### src/rtl/alarm_timer.sv
`default_nettype none
// ============================================================================
//  Module      : alarm_timer
//  Description : BCD mm:ss countdown timer answering the watch's timer
//                handshake. A rising edge on tim_en loads a clamped preset,
//                counts it down once per TICK_CYCLES clocks and raises
//                tim_over at 00:00 until tim_en is dropped.
//  Revision    : 1.0 - initial release
// ============================================================================
module alarm_timer #(
    parameter int TICK_CYCLES = 100_000_000
) (
    input  logic       clk,
    input  logic       rstn,
    input  logic       tim_en,
    input  logic [3:0] mindec_set,
    input  logic [3:0] minone_set,
    input  logic [3:0] secdec_set,
    input  logic [3:0] secone_set,
    output logic       tim_over,
    output logic       busy,
    output logic [3:0] mindec_rem,
    output logic [3:0] minone_rem,
    output logic [3:0] secdec_rem,
    output logic [3:0] secone_rem
);

    localparam int c_presc_w = (TICK_CYCLES > 2) ? $clog2(TICK_CYCLES) : 1;
    localparam logic [c_presc_w-1:0] c_tick_last = c_presc_w'(TICK_CYCLES - 1);
    localparam logic [c_presc_w-1:0] c_presc_one = c_presc_w'(1);

    typedef enum logic [1:0] {
        ST_IDLE    = 2'd0,
        ST_RUN     = 2'd1,
        ST_EXPIRED = 2'd2
    } state_t;

    state_t                 r_state;
    logic                   r_en_q;
    logic [15:0]            r_count;    // {mindec, minone, secdec, secone}
    logic [c_presc_w-1:0]   r_presc;

    logic                   w_start;
    logic [15:0]            w_preset;
    logic                   w_preset_zero;
    logic                   w_tick;
    logic                   w_last_tick;
    logic [15:0]            w_count_dec;

    // Units digits saturate at 9
    function automatic logic [3:0] clamp_units(input logic [3:0] d);
        return (d > 4'd9) ? 4'd9 : d;
    endfunction

    // Tens digits saturate at 5
    function automatic logic [3:0] clamp_tens(input logic [3:0] d);
        return (d > 4'd5) ? 4'd5 : d;
    endfunction

    // One-second BCD decrement with borrow across mm:ss; 00:00 never reaches
    // here because the last tick leaves RUN.
    function automatic logic [15:0] dec_mmss(input logic [15:0] c);
        logic [15:0] r;
        r = c;
        if (c[3:0] != 4'd0) begin
            r[3:0] = c[3:0] - 4'd1;
        end else begin
            r[3:0] = 4'd9;
            if (c[7:4] != 4'd0) begin
                r[7:4] = c[7:4] - 4'd1;
            end else begin
                r[7:4] = 4'd5;
                if (c[11:8] != 4'd0) begin
                    r[11:8] = c[11:8] - 4'd1;
                end else begin
                    r[11:8]  = 4'd9;
                    r[15:12] = c[15:12] - 4'd1;
                end
            end
        end
        return r;
    endfunction

    assign w_start       = tim_en & ~r_en_q;
    assign w_preset      = {clamp_tens(mindec_set), clamp_units(minone_set),
                            clamp_tens(secdec_set), clamp_units(secone_set)};
    assign w_preset_zero = (w_preset == 16'h0000);
    assign w_tick        = (r_presc == c_tick_last);
    assign w_last_tick   = (r_count == 16'h0001);
    assign w_count_dec   = dec_mmss(r_count);

    // Handshake FSM, prescaler, count register and tim_en edge detector
    always_ff @(posedge clk) begin
        if (!rstn) begin
            r_state <= ST_IDLE;
            r_en_q  <= 1'b0;
            r_count <= 16'h0000;
            r_presc <= '0;
        end else begin
            r_en_q <= tim_en;
            case (r_state)
                ST_IDLE: begin
                    if (w_start) begin
                        r_count <= w_preset;
                        r_presc <= '0;
                        r_state <= w_preset_zero ? ST_EXPIRED : ST_RUN;
                    end
                end
                ST_RUN: begin
                    // Abort wins over a coincident tick: count stays frozen
                    if (!tim_en) begin
                        r_state <= ST_IDLE;
                        r_presc <= '0;
                    end else if (w_tick) begin
                        r_presc <= '0;
                        r_count <= w_count_dec;
                        if (w_last_tick) begin
                            r_state <= ST_EXPIRED;
                        end
                    end else begin
                        r_presc <= r_presc + c_presc_one;
                    end
                end
                ST_EXPIRED: begin
                    if (!tim_en) begin
                        r_state <= ST_IDLE;
                    end
                end
                default: begin
                    r_state <= ST_IDLE;
                end
            endcase
        end
    end

    // Status flags come straight off the state register
    assign busy     = (r_state == ST_RUN);
    assign tim_over = (r_state == ST_EXPIRED);

    assign mindec_rem = r_count[15:12];
    assign minone_rem = r_count[11:8];
    assign secdec_rem = r_count[7:4];
    assign secone_rem = r_count[3:0];

endmodule
`default_nettype wire

### config.mk
export PLATFORM = asap7
export DESIGN_NAME = alarm_timer
export DESIGN_NICKNAME = d
export VERILOG_FILES = /design/src/rtl/alarm_timer.sv
export SDC_FILE = /design/constraint.sdc
export NUM_CORES = 1
export LEC_CHECK = 0
export BUFFER_PORTS_ARGS = -buffer_cell BUFx3_ASAP7_75t_R
export CORE_MARGIN = 1
export CORE_UTILIZATION = 37
export CORNER = BC
export DETAILED_ROUTE_END_ITERATION = 10
export PLACE_DENSITY = 0.71
export SYNTH_ARGS = -nofsm -noshare
export SYNTH_HDL_FRONTEND = slang
export SYNTH_SLANG_ARGS = --single-unit
### constraint.sdc
# times in ps, capacitances in fF
create_clock -name clk -period 230 [get_ports clk]
set_input_delay 11.5 -clock clk [delete_from_list [all_inputs] [get_ports clk]]
set_output_delay 11.5 -clock clk [all_outputs]
set_load 5 [all_outputs]
### asap7_excerpts/config.mk
# Some lines of asap7/config.mk
# The design's config.mk overrides what is set with ?=.
export DONT_USE_CELLS          = *x1p*_ASAP7* *xp*_ASAP7*
export DONT_USE_CELLS          += SDF* ICG*
export PLACE_DENSITY ?= 0.60
export MIN_ROUTING_LAYER       ?= M2
export MIN_CLK_ROUTING_LAYER   ?= M4
export MAX_ROUTING_LAYER       ?= M7
### asap7_excerpts/tech.lef
# Some lines of asap7/lef/asap7_tech_1x_201209.lef
LAYER M1
  TYPE ROUTING ;
  DIRECTION VERTICAL ;
  PITCH 0.036 ;
  WIDTH 0.018 ;
END M1
LAYER M2
  TYPE ROUTING ;
  DIRECTION HORIZONTAL ;
  WIDTH 0.018 ;
  PITCH 0.045 0.036 ;
END M2
LAYER M3
  TYPE ROUTING ;
  DIRECTION VERTICAL ;
  PITCH 0.036 ;
  WIDTH 0.018 ;
END M3
LAYER M4
  TYPE ROUTING ;
  DIRECTION HORIZONTAL ;
  PITCH 0.048 ;
  WIDTH 0.024 ;
END M4
LAYER M5
  TYPE ROUTING ;
  DIRECTION VERTICAL ;
  PITCH 0.048 ;
  WIDTH 0.024 ;
END M5
LAYER M6
  TYPE ROUTING ;
  DIRECTION HORIZONTAL ;
  PITCH 0.064 ;
  WIDTH 0.032 ;
END M6
LAYER M7
  TYPE ROUTING ;
  DIRECTION VERTICAL ;
  PITCH 0.064 ;
  WIDTH 0.032 ;
  TYPE ROUTING ;
  DIRECTION VERTICAL ;
END M7
# Some lines of asap7/lef/asap7sc7p5t_28_R_1x_220121a.lef
SITE asap7sc7p5t
  CLASS CORE ;
  SIZE 0.054 BY 0.270 ;
END asap7sc7p5t
### asap7_excerpts/setRC.tcl
# Some lines of asap7/setRC.tcl
# Resistance in kohm and capacitance in fF, per um of wire. Final timing uses extracted values instead.
set_layer_rc -layer M2 -resistance 4.62311E-02 -capacitance 1.84542E-01
set_layer_rc -layer M3 -resistance 3.63251E-02 -capacitance 1.53955E-01
set_layer_rc -layer M4 -resistance 2.03083E-02 -capacitance 1.89434E-01
set_layer_rc -layer M5 -resistance 1.93005E-02 -capacitance 1.71593E-01
set_layer_rc -layer M6 -resistance 1.18619E-02 -capacitance 1.76146E-01
set_layer_rc -layer M7 -resistance 1.25311E-02 -capacitance 1.47030E-01
set_wire_rc -signal -resistance 3.23151E-02 -capacitance 1.73323E-01
set_wire_rc -clock -resistance 5.13971E-02 -capacitance 1.44549E-01
### asap7_excerpts/cells.lib
/* An excerpt, not the whole library; the values are those that the flow read. Cells: for some kinds
   of gate, the type with the most total area after synthesis of run 1. Some cells of the worst
   setup path after layout of run 1 are included. Delay tables are given for some arcs of that path,
   cut to the rows and columns near its slews and loads. Further tables are examples, with their
   first few index points only. Units and nominal conditions, the same in each file, are given once.
   Everything else is left out. */
/* asap7/lib/NLDM/asap7sc7p5t_SIMPLE_RVT_FF_nldm_211120.lib.gz */
library (asap7sc7p5t_SIMPLE_RVT_FF_nldm_250407) {
  delay_model : table_lookup;
  capacitive_load_unit (1,ff);
  leakage_power_unit : "1pW";
  time_unit : "1ps";
  voltage_unit : "1V";
  nom_temperature : 0;
  nom_voltage : 0.77;
  operating_conditions (FF_0.77_0) {
    process : 1;
    temperature : 0;
    voltage : 0.77;
  }
  lu_table_template (delay_template_7x7) {
    variable_1 : input_net_transition;
    variable_2 : total_output_net_capacitance;
  }
  cell (AND2x2_ASAP7_75t_R) {
    area : 0.08748;
    pin (Y) {
      direction : output;
      function : "(A * B)";
      timing () {
        related_pin : "B";
        timing_sense : positive_unate;
        timing_type : combinational;
        cell_rise (delay_template_7x7) {
          index_1 ("5, 10");
          index_2 ("1.44, 2.88");
          values ( \
            "14.5526, 17.064", \
            "16.0074, 18.5079" \
          );
        }
      }
    }
    pin (A) {
      direction : input;
      capacitance : 0.565527;
    }
    pin (B) {
      direction : input;
      capacitance : 0.577011;
    }
  }
  cell (AND3x1_ASAP7_75t_R) {
    area : 0.08748;
    cell_leakage_power : 64.4823;
    leakage_power () {
      value : 64.4823;
    }
    pin (Y) {
      direction : output;
      function : "(A * B * C)";
    }
    pin (A) {
      direction : input;
      capacitance : 0.653322;
    }
    pin (B) {
      direction : input;
      capacitance : 0.612447;
    }
    pin (C) {
      direction : input;
      capacitance : 0.645417;
    }
  }
  cell (OR4x1_ASAP7_75t_R) {
    area : 0.10206;
    pin (Y) {
      direction : output;
      function : "(A) + (B) + (C) + (D)";
      timing () {
        related_pin : "A";
        timing_sense : positive_unate;
        timing_type : combinational;
        cell_fall (delay_template_7x7) {
          index_1 ("10, 20");
          index_2 ("0.72, 1.44, 2.88");
          values ( \
            "22.7491, 25.6279, 30.3266", \
            "25.4538, 28.3186, 33.0125" \
          );
        }
      }
      timing () {
        related_pin : "C";
        timing_sense : positive_unate;
        timing_type : combinational;
        cell_fall (delay_template_7x7) {
          index_1 ("20, 40");
          index_2 ("0.72, 1.44, 2.88");
          values ( \
            "27.6714, 30.5369, 35.2469", \
            "30.6466, 33.6204, 38.3894" \
          );
        }
      }
    }
    pin (A) {
      direction : input;
      capacitance : 0.65693;
    }
    pin (B) {
      direction : input;
      capacitance : 0.613645;
    }
    pin (C) {
      direction : input;
      capacitance : 0.612334;
    }
    pin (D) {
      direction : input;
      capacitance : 0.630443;
    }
  }
  cell (XOR2x2_ASAP7_75t_R) {
    area : 0.16038;
    cell_leakage_power : 157.72;
    leakage_power () {
      value : 157.72;
    }
    pin (Y) {
      direction : output;
      function : "(A * !B) + (!A * B)";
      timing () {
        related_pin : "A";
        timing_sense : non_unate;
        timing_type : combinational;
        cell_rise (delay_template_7x7) {
          index_1 ("10, 20, 40");
          index_2 ("1.44, 2.88");
          values ( \
            "24.9618, 27.5928", \
            "27.5547, 30.1879", \
            "31.3886, 34.001" \
          );
        }
      }
    }
    pin (A) {
      direction : input;
      capacitance : 0.995826;
    }
    pin (B) {
      direction : input;
      capacitance : 1.08174;
    }
  }
}
/* asap7/lib/NLDM/asap7sc7p5t_SEQ_RVT_FF_nldm_220123.lib */
library (asap7sc7p5t_SEQ_RVT_FF_nldm_220123) {
  lu_table_template (delay_template_7x7) {
    variable_1 : input_net_transition;
    variable_2 : total_output_net_capacitance;
  }
  power_lut_template (passive_power_template_7x1) {
    variable_1 : input_transition_time;
  }
  cell (DFFHQNx1_ASAP7_75t_R) {
    area : 0.2916;
    leakage_power () {
      value : 150.698;
    }
    pin (QN) {
      direction : output;
      function : "IQN";
      timing () {
        related_pin : "CLK";
        timing_sense : non_unate;
        timing_type : rising_edge;
        cell_fall (delay_template_7x7) {
          index_1 ("20, 40");
          index_2 ("1.44, 2.88");
          values ( \
            "40.0331, 45.8049", \
            "43.9543, 49.7248" \
          );
        }
      }
    }
    pin (CLK) {
      direction : input;
      capacitance : 0.52201;
      internal_power () {
        when : "(!D * !QN)";
        fall_power (passive_power_template_7x1) {
          index_1 ("5, 10");
          values ( \
            "0.729938, 0.724046" \
          );
        }
      }
    }
    pin (D) {
      direction : input;
      capacitance : 0.62135;
    }
    ff (IQN,IQNN) {
      clocked_on : "CLK";
      next_state : "!D";
    }
  }
}
After elaboration in Yosys (flattened, before gate mapping):

Cells that the tools add are included.

* add/subtract/negate cells: 5
* reductions and logical operators: 12
* $lt $le $gt $ge: 4
* bitwise operators: 2
* eq/ne operators: 13
* muxes and demuxes: 25

Operators with widths (number)
* 27-bit 2-to-1 mux: 3
* 27-bit one-hot mux with 2 select lines: 1
* 16-bit 2-to-1 mux: 3
* 4-bit 2-to-1 mux: 8
* 16-bit one-hot mux with 2 select lines: 1
* 27-bit by 1-bit adder with 27-bit output, second input constant: 1
* 27-bit equality test, second input constant: 1
* 16-bit by 1-bit equality test with 1-bit output, second input constant: 1
* 16-bit zero test: 1
* 4-bit by 1-bit subtractor with 4-bit output, second input constant: 4
* 12-bit 2-to-1 mux: 1
* 2-bit 2-to-1 mux: 6
* 2-bit inequality test, second input constant: 6
* 4-bit nonzero test: 3
* 4-bit by 3-bit greater-than comparator with 1-bit output, second input constant: 2
* 4-bit greater-than comparator, second input constant: 2
* 8-bit 2-to-1 mux: 1
* 4-bit AND reduction: 2
* 7-bit AND reduction: 1
* 3-bit by 2-bit inequality test with 1-bit output, second input constant: 2
* 2-bit one-hot mux with 3 select lines: 1
* 6-bit AND reduction: 1
* 5-bit AND reduction: 1
* 2-bit by 1-bit equality test with 1-bit output, second input constant: 1
* 7 further kinds: 7

* register bits after elaboration: 46
* bits of input ports: 19
* output and inout bits: 18

Depth between registers and ports, before layout:

Gate-level depths: netlist of run 1.

* word-level depth: 7
* gate-level depth with buffers: 9
* mapped depth without buffers: 7

Worst setup path before layout of run 1:

Ideal clock, no wire load.

* kind: reg-to-reg
* start point: register r_presc[12]
* end point: register r_presc[23]
* arrival time: 223.0 ps
* data required time: 215.0 ps
* slack: -8.0 ps
* stages on the path, launching flop included: 7
* clock period less this slack: 238.0 ps
* cell sequence: DFFHQNx1 > OR5x1 > OR4x1 > OR5x1 > OR4x1 > XOR2x2 > AND2x2

* longest elaborated chain between the ends: 4
* elaborated cells between the ends (all ways): 5
* classes of those cells: add/sub (1); eq/ne (1); mux (3)

Ends and longest elaborated chain
* start, declared: line 41 `logic [c_presc_w-1:0] r_presc;`
* start signal, assigned: line 121 `r_presc <= r_presc + c_presc_one;`
* 27-bit by 1-bit adder with 27-bit output or 27-bit equality test (tied branches): line 121, 88
* 27-bit 2-to-1 mux *: line 114 `end else if (w_tick) begin`
* 27-bit 2-to-1 mux *: line 111 `if (!tim_en) begin`
* 27-bit one-hot mux with 2 select lines *: line 101 `case (r_state)`

Mark *: on every way between the ends. The rest lies on a longest branch, timed or not.
A chain may end at the register's enable or synchronous reset.

Worst setup path in the final report of run 1:

* start point: register r_presc[15]
* end point: register r_presc[23]

The elaborated chain is that of the path after synthesis.

Use of the excerpt's cells after synthesis of run 1:

Instances and area
* DFFHQNx1: number 46, total area 13.414 um^2
* AND3x1: number 25, total area 2.187 um^2
* XOR2x2: number 13, total area 2.085 um^2
* OR4x1: number 20, total area 2.041 um^2
* AND2x2: number 20, total area 1.750 um^2
* other types (25): number 192, total area 17.890 um^2
* total: number 316, total area 39.366 um^2

Worst setup path after layout of run 1, arc by arc:

With extracted wires. A load is pins plus wire; the timer also models wire resistance, so a delay can differ from the table's value at that load.

* kind: reg-to-reg
* launch clock arrival: 41.0 ps

Arcs
* DFFHQNx1: timing arc CLK->QN, edges rise->fall, input wire delay 0.0 ps, slew at the input 32.5 ps, output load 2.66 fF, arc delay 47.2 ps
* OR5x1: timing arc E->Y, edges fall->fall, input wire delay 0.3 ps, slew at the input 24.1 ps, output load 1.65 fF, arc delay 38.1 ps
* OR4x1: timing arc A->Y, edges fall->fall, input wire delay 0.2 ps, slew at the input 16.7 ps, output load 1.98 fF, arc delay 29.1 ps
* OR5x1: timing arc A->Y, edges fall->fall, input wire delay 0.2 ps, slew at the input 17.2 ps, output load 3.23 fF, arc delay 36.8 ps
* OR4x1: timing arc C->Y, edges fall->fall, input wire delay 0.5 ps, slew at the input 25.3 ps, output load 1.08 fF, arc delay 29.8 ps
* XOR2x2: timing arc A->Y, edges fall->rise, input wire delay 0.1 ps, slew at the input 12.2 ps, output load 0.65 fF, arc delay 24.1 ps
* AND2x2: timing arc B->Y, edges rise->rise, input wire delay 0.0 ps, slew at the input 6.8 ps, output load 0.74 fF, arc delay 13.8 ps

* arrival time: 261.4 ps
* data required time: 267.1 ps
* slack: 5.6 ps

==> run metrics, run 1 <==
Tot GR Track Use 6.21%; die footprint 152 sq um; Clock Latency Late Sink 42 ps; # resized after CTS 0; r2r endpoint r_presc[23]; clk buf depth 2; CP startpoint kind register; DR pass1 iterations 4; Final Max Slew Viols 0; Hold Path Stages 4; Synth-to-Final Area Change 19.7%; Util after Layout 46.0%; M4 WL 69 um; hold slack 0.910 ps; syn_nets 335; Finished Layout Cells 451; post-layout min period 224 ps; clock tree root driver cell BUFx2; Detailed Route Iter0 Violations 85; I/O pin count 37; post-synth top area cell DFFHQNx1; worst setup path category reg2reg; setup repair after global routing missed its margin false; CTS tree built; Critical Path Start r_presc[15]; yosys warns 1; placed insts 437; Design Area, Final 47.1 sq um; Setup TNS Final 0 ps; slew margin rel. 85.9%; FP Rows 37; crit-path max FO 4; placed inst area 45.9 sq um; Critical Path AT 261 ps; Worst setup EP type register; clock sinks 46; peak supply drop 4910 uV; WP data required 267 ps; Fin. Hold Viols 0; Slew @ Worst Pin 45.2 ps; post-route ant nets 0; area of the multi-input gates 23.5 sq um; total power 880 uW; Storage cell area 13.4 sq um; Top delay family on crit path simple AND/OR/NAND/NOR gates; post-synth cell types 30; share of cells above drive strength 1 38.7%; Leakage 30.8 nW; largest net degree at the start of global routing 20; hpwl dp 584 um; syn avg cell area 0.125 sq um; hold_sp secone_set[3]; slowest stage delay, CP 47 ps; Die X 12.3 um; DR DRC count 0; number of H-tree levels 2; Initial Utilization 38.4%; core box area 102 sq um; Num CTS Buffers 5; WHS Endpoint r_count[3]; WL final 750 um; R2R Setup Slk 6 ps; mapped cell area 39.4 sq um; Nets 395; Reg-to-Reg Start r_presc[15]; Worst Hold Class in2reg; CP Cell Sequence OR5x1, OR4x1, OR5x1, OR4x1, XOR2x2, AND2x2; Max Cap Violations 0; clk slew on worst S/H paths 33 ps; worst clock skew 3.85 ps; register area share after synthesis 34.1%; CP bufs+invs 0; wire per inst 1.66 um; via/cell ratio 6.71; wl on M2 315 um; instance count of the mapped netlist 316; first-pass GRT wire length 1270 um; I/O Buffers 36; status completed; Slowest cell on crit path DFFHQNx1; total number of vias 3,024; Vert. Die Dim 12.3 um; Filler cells 539; r2r worst-path depth 6; final period utilization 97.6%; fmax 4460 MHz; post-synth top area share 34.1%; global route overflow 0; fin worst setup slack 5.63 ps; Power Dens Cells 18,700 nW/um^2; Area contributors post-synth DFFHQNx1, AND3x1, XOR2x2, OR4x1, OR3x1; M3 wire length 353 um; GP Congestion 0.514; vias in the first global route 2,955; setup violators final 0; antenna cells 0; Setup WS pre-CTS -0.0348 ps; #FFs+latches synth 46
layer usage:
metal,GRT usage [%],part of all wire [%],vias to the layer above
M6,0,0,0
M4,2.49,9.2,14
M3,12.1,47,141
M1,-,-,1240
M5,0.984,1.6,0
M2,14.7,42,1629
M7,0,0,-
flip-flops by register name, summed over array words and instances (netlist names):
signal	flops
r_count	16
r_en_q	1
r_presc	27
r_state	2
worst min-delay path, stage by stage:
cell,delay (ps)
BUFx3,11
INVx1,8
AO21x1,14
AOI221x1,12
logic make-up (layout without fill, tap and decap cells):
family,after synthesis,after routing,synth area share (%)
XOR/XNOR,18,18,7.37
flip-flops,46,46,34.1
AO/OA/AOI/OAI,67,67,19.8
AND/OR/NAND/NOR,137,137,32.6
buffers and inverters,48,109,6.19
what timing repair did:
action / in CTS / in global routing
hold buffers: 4 / 0
setup buffers: 0 / 2
setup endpoints to repair: 0 / 2
hold endpoints to repair: 9 / 0
final cells by class:
| class | instances | share of cell area, % |
|---|---|---|
| flip-flops and latches | 46 | 28.5 |
| clock inverters | 1 | 0.217 |
| repair buffers | 64 | 12.0 |
| well taps | 74 | 4.58 |
| multi-input cells | 222 | 49.9 |
| inverters | 37 | 3.43 |
| clock buffers | 7 | 1.42 |
layout by cell type, fill, tap and decap left out:
cell type  count
BUFx3         58
DFFHQNx1      46
INVx1         37
AND3x1        25
OR3x1         22
AND2x2        20
OR4x1         20
NAND2x1       15
OA21x2        15
AO21x1        14
XOR2x2        13
OA211x2       12
OAI21x1       11
AND4x1        10
BUFx2         10
NOR2x1         8
OR2x2          8
OR5x1          5
AOI211x1       5
AOI21x1        4
XNOR2x2        4
NOR3x1         2
AO221x1        2
BUFx6f         2
NAND3x1        1
AND5x1         1
AOI221x1       1
AO211x2        1
XNOR2x1        1
OAI22x1        1
AO33x2         1
INVx5          1
BUFx12         1
Yosys cell counts:
cell type / instances
AND4x1: 10
NAND2x1: 15
BUFx3: 1
OA21x2: 15
INVx1: 37
AND3x1: 25
OAI21x1: 11
OR3x1: 22
OA211x2: 12
AO21x1: 14
AOI221x1: 1
OR2x2: 8
AO221x1: 2
XOR2x2: 13
OR5x1: 5
NAND3x1: 1
NOR2x1: 8
AO33x2: 1
XNOR2x2: 4
DFFHQNx1: 46
AND2x2: 20
AOI21x1: 4
NOR3x1: 2
AO211x2: 1
AND5x1: 1
XNOR2x1: 1
OR4x1: 20
OAI22x1: 1
BUFx2: 10
AOI211x1: 5
worst max path at each step:
stage,endpoint,cells past startpoint
4_1_cts,r_presc[23],6
2_1_floorplan,r_presc[23],6
5_1_grt,r_presc[23],6
3_5_place_dp,r_presc[23],6
6_report,r_presc[23],6
3_3_place_gp,r_presc[23],6
where the power goes:
part	switching, mW	total, mW	internal [mW]
Clock	0.105	0.174	0.0689
Sequential	0.0278	0.365	0.337
Combinational	0.178	0.341	0.163
(Power assumes the default switching activity.)
==> run 2, diff against run 1 <==
--- a/config.mk
+++ b/config.mk
@@ -5,12 +5,15 @@
 export SDC_FILE = /design/constraint.sdc
 export NUM_CORES = 1
 export LEC_CHECK = 0
+export ABC_AREA = 1
 export BUFFER_PORTS_ARGS = -buffer_cell BUFx3_ASAP7_75t_R
+export CELL_PAD_IN_SITES_DETAIL_PLACEMENT = 1
+export CELL_PAD_IN_SITES_GLOBAL_PLACEMENT = 1
 export CORE_MARGIN = 1
 export CORE_UTILIZATION = 37
 export CORNER = BC
 export DETAILED_ROUTE_END_ITERATION = 10
-export PLACE_DENSITY = 0.71
+export PLACE_DENSITY = 0.82
 export SYNTH_ARGS = -nofsm -noshare
 export SYNTH_HDL_FRONTEND = slang
 export SYNTH_SLANG_ARGS = --single-unit
==> run metrics, run 2 <==
status completed; Initial Utilization 37.9%; number of H-tree levels 2; register area share after synthesis 27.0%; Synth top cells by count INVx1, NOR2x1, DFFHQNx1; WL final 1080 um; Primary FF master, synth DFFHQNx1; GR peak layer M2; share of cells above drive strength 1 30.6%; peak supply drop 4250 uV; CP bufs+invs 4; CP startpoint kind register; hpwl dp 879 um; Critical Path Start r_state[0]; Num CTS Buffers 5; Top delay family on crit path buffers and inverters; GP Congestion 0.576; Crit path top cell by count NAND2x2; Power Dens Cells 20,400 nW/um^2; GR Layer Usage M2 16.5%; placed insts 551; Setup TNS Final 0 ps; total power 1.17 mW; CTS Hold Buffers Added 8; cell with the most instances after synthesis INVx1; post-layout min period 219 ps; WP data required 262 ps; I/O Buffers 36; hold_sp mindec_set[1]; commonest non-fill, non-tap cell in the layout INVx1; Slowest cell on crit path DFFHQNx1; Finished Layout Cells 567; commonest non-fill, non-tap cells in the layout INVx1, BUFx3, NOR2x1, DFFHQNx1, NAND2x1; syn_nets 438; post-synth top area cell DFFHQNx1; setup violators final 0; clk slew on worst S/H paths 21 ps; M3 Track Usage GR 16.3%; I/O pin count 37; Critical Path AT 251 ps; clock sinks 46; largest net degree at the start of global routing 17; setup repair after global routing missed its margin false; core box area 131 sq um; post-synth top area share 27.0%; antenna cells 0; CTS tree built; via/cell ratio 6.48; Tot GR Track Use 7.48%; Vert. Die Dim 13.6 um; biggest regs r_presc (27), r_count (16), r_state (2); Worst Hold Class in2reg; worst clock skew 3.56 ps; total number of vias 3,676; Clock Latency Late Sink 44 ps; Leakage 35.4 nW; asr flop ratio synth 0%; Die X 13.6 um; slew margin rel. 79.8%; # resized after CTS 0; instance count of the mapped netlist 419; Top reg by flops r_presc; Worst setup EP type register; DR pass1 iterations 3; CP Cell Sequence INVx1, NAND2x2, INVx4, NAND2x2, OA21x2, INVx2, NAND3x2, BUFx3, OAI21x1, AOI21x1; slowest stage delay, CP 45 ps; worst setup path category reg2reg; fmax 4560 MHz; clock tree root driver cell BUFx4; first-pass GRT wire length 1760 um; Synth-to-Final Area Change 15.8%; FP Rows 42; Fin. Hold Viols 0; syn avg cell area 0.119 sq um; vias in the first global route 3,675; wire per inst 1.90 um; post-route ant nets 0; global route overflow 0; final period utilization 95.3%; Post-CTS Setup Inserts 0; crit-path max FO 8; Util after Layout 43.9%; mapped cell area 49.7 sq um; Reg-to-Reg Start r_state[0]; Detailed Route Iter0 Violations 44; post-synth cell types 37; die footprint 185 sq um; Final Max Slew Viols 0; Max Cap Violations 0; clk buf depth 2; Largest register FFs 27; routing usage on M4 1.71%; yosys warns 1; Slew @ Worst Pin 64.5 ps; Area contributors post-synth DFFHQNx1, NOR2x1, NAND2x1, AOI21x1, NAND3x1; DR DRC count 0; #FFs+latches synth 46; Nets 501
==> run 2: cell types whose count changed in the layout (fill, tap and decap cells not counted), sizes merged, moves of 8 or more <==
cell,delta
NOR2,+43
NAND2,+36
NAND3,+17
AOI21,+20
AO21,+10
XOR2,-8
AND3,+8
OA211,-10
OR3,-22
INV,+33
OR4,-15
==> run 2: cells by family (layout without fill, tap and decap cells) <==
family / count (synthesis) / count (layout) / synth area share (%)
flops: 46 / 46 / 27.0
simple gates: 197 / 197 / 42.1
xor+xnor: 9 / 9 / 2.91
buf+inv: 80 / 144 / 8.51
compound gates: 87 / 87 / 19.5
==> run 2: path summary, 6_finish.rpt <==
| check | depth (start not counted) | to | slack, ps |
|---|---|---|---|
| hold / removal | 4 | r_count[13] | 2 |
| setup / recovery | 10 | r_count[14] | 11 |
| hold reg to reg | 1 | r_presc[3] | 41 |
| setup reg to reg | 10 | r_count[14] | 11 |
==> run 2: power breakdown <==
part           total (mW)  switching, mW  internal (mW)
registers           0.394         0.0369          0.357
clock network       0.166          0.100         0.0658
logic               0.613          0.373          0.240
total                1.17          0.510          0.663
==> run 2: metrics by stage <==
stage / hold WS [ps] / worst slack [ps] / area, sq um
2_1_floorplan: 14.5 / 15.4 / 49.7
3_3_place_gp: 31.6 / 16.0 / 56.2
3_5_place_dp: 31.7 / 11.9 / 56.2
4_1_cts: 1.78 / 10.7 / 57.5
5_1_grt: 0.914 / 1.99 / 57.5
6_report: 2.37 / 10.8 / 57.5
==> run 2: tightest hold or removal path, cell delays in order <==
cell	delay [ps]
BUFx3	10
AO22x1	15
NAND3x1	14
AOI21x1	7
==> run 2: area by class of cell <==
class,count,area [sq um]
timing repair buffer,66,5.66
multi-input combinational,293,32.0
clock buffer,7,0.656
inverter,70,3.27
fill,883,73.5
tap,84,2.45
clock inverter,1,0.0729
sequential,46,13.4
==> run 2: layer usage <==
metal  wire [um]  vias up  share of wire (%)
M1             -     1491                  -
M2           433     2028                 40
M3           561      141                 52
M4            69       16                6.4
M5            15        0                1.4
M6             0        0                  0
M7             0        -                  0
==> run 3, diff against run 2 <==
==> constraint.sdc (replaced) <==
# times in ps, capacitances in fF
create_clock -name clk -period 230 [get_ports clk]
set_input_delay 23 -clock clk [delete_from_list [all_inputs] [get_ports clk]]
set_output_delay 23 -clock clk [all_outputs]
set_load 5 [all_outputs]
==> run metrics, run 3 (synthesis gave the netlist of run 2 again) <==
Design Area, Final 57.1 sq um; Worst setup EP type register; die footprint 185 sq um; FP Rows 42; worst setup path category reg2reg; Slowest cell on crit path DFFHQNx1; commonest non-fill, non-tap cells in the layout INVx1, BUFx3, NOR2x1, DFFHQNx1, NAND2x1; Top reg by flops r_presc; largest net degree at the start of global routing 17; hold slack 4.80 ps; core box area 131 sq um; Die X 13.6 um; CP bufs+invs 4; first-pass GRT wire length 1740 um; total power 1.17 mW; hpwl dp 879 um; wire per inst 1.89 um; clk buf depth 2; Largest register FFs 27; Setup WS pre-CTS 11.9 ps; antenna cells 0; setup repair after global routing missed its margin false; fmax 4560 MHz; clock sinks 46; biggest regs r_presc (27), r_count (16), r_state (2); Worst Hold Class in2reg; I/O pin count 37; Crit path top cell by count NAND2x2; fin worst setup slack 10.6 ps; Tot GR Track Use 7.37%; Final Max Slew Viols 0; commonest non-fill, non-tap cell in the layout INVx1; WP data required 262 ps; placed inst area 56.2 sq um; worst clock skew 3.56 ps; Top delay family on crit path buffers and inverters; Num CTS Buffers 5; DR DRC count 0; Nets 495; number of H-tree levels 2; Vert. Die Dim 13.6 um; slew margin rel. 80.3%; Detailed Route Iter0 Violations 66; post-route ant nets 0; CTS tree built; Leakage 35.2 nW; Slew @ Worst Pin 63.2 ps; peak supply drop 4240 uV; clk slew on worst S/H paths 20 ps; Synth-to-Final Area Change 15.0%; Filler cells 880; vias in the first global route 3,629; clock tree root driver cell BUFx4; Critical Path AT 251 ps; Fin. Hold Viols 0; Finished Layout Cells 561; Post-CTS Setup Inserts 0; global route overflow 0; GP Congestion 0.576; Util after Layout 43.6%; DR pass1 iterations 3; share of cells above drive strength 1 29.8%; status completed; CP Cell Sequence INVx1, NAND2x2, INVx4, NAND2x2, OA21x2, INVx2, NAND3x2, BUFx3, OAI21x1, AOI21x1; Setup TNS Final 0 ps; setup violators final 0; I/O Buffers 36; Power Dens Cells 20,400 nW/um^2; crit-path max FO 8; via/cell ratio 6.49; final period utilization 95.4%; # resized after CTS 0; Clock Latency Late Sink 44 ps; Initial Utilization 37.9%; WL final 1060 um; placed insts 551; CP startpoint kind register; total number of vias 3,642; slowest stage delay, CP 45 ps; Max Cap Violations 0; post-layout min period 219 ps
==> run 3: worst register-to-register path, delay by kind of cell, from the launching register on <==
kind | cells | stage delay (ps)
flip-flops | 1 | 45
buffers and inverters | 4 | 65
AND/OR/NAND/NOR | 3 | 54
AO/OA/AOI/OAI | 3 | 46
==> run 3: area by class of cell <==
cell class	instances	area (sq um)	share of cell area [%]
inverters	70	3.27	5.72
well taps	84	2.45	4.29
repair buffers	60	5.22	9.14
flip-flops and latches	46	13.4	23.5
multi-input cells	293	32.0	56.1
clock inverters	1	0.0729	0.128
clock buffers	7	0.656	1.15
==> run 3: per-layer routing <==
layer,wire [um],GRT usage [%],share of wire (%)
M3,548,16.0,52
M6,0,0,0
M7,0,0,0
M5,15,1.47,1.4
M2,426,16.3,40
M4,69,1.76,6.5
==> run 3: what timing repair did <==
| action | CTS | global route |
|---|---|---|
| endpoints found under the hold margin | 5 | 0 |
| hold buffers | 2 | 0 |
| setup endpoints to repair | 0 | 0 |
==> run 3: path summary, 6_finish.rpt <==
path,endpoint,startpoint,slack [ps],cells past startpoint
max,r_count[14],r_state[0],11,10
min reg2reg,r_presc[3],r_presc[3],41,1
min,r_count[5],secdec_set[1],5,4
max reg2reg,r_count[14],r_state[0],11,10
==> run 3: power breakdown <==
part	internal, mW	total [mW]	switching, mW
sequential	0.357	0.394	0.0369
combinational	0.237	0.607	0.370
clock	0.0658	0.166	0.0998
total	0.661	1.17	0.507
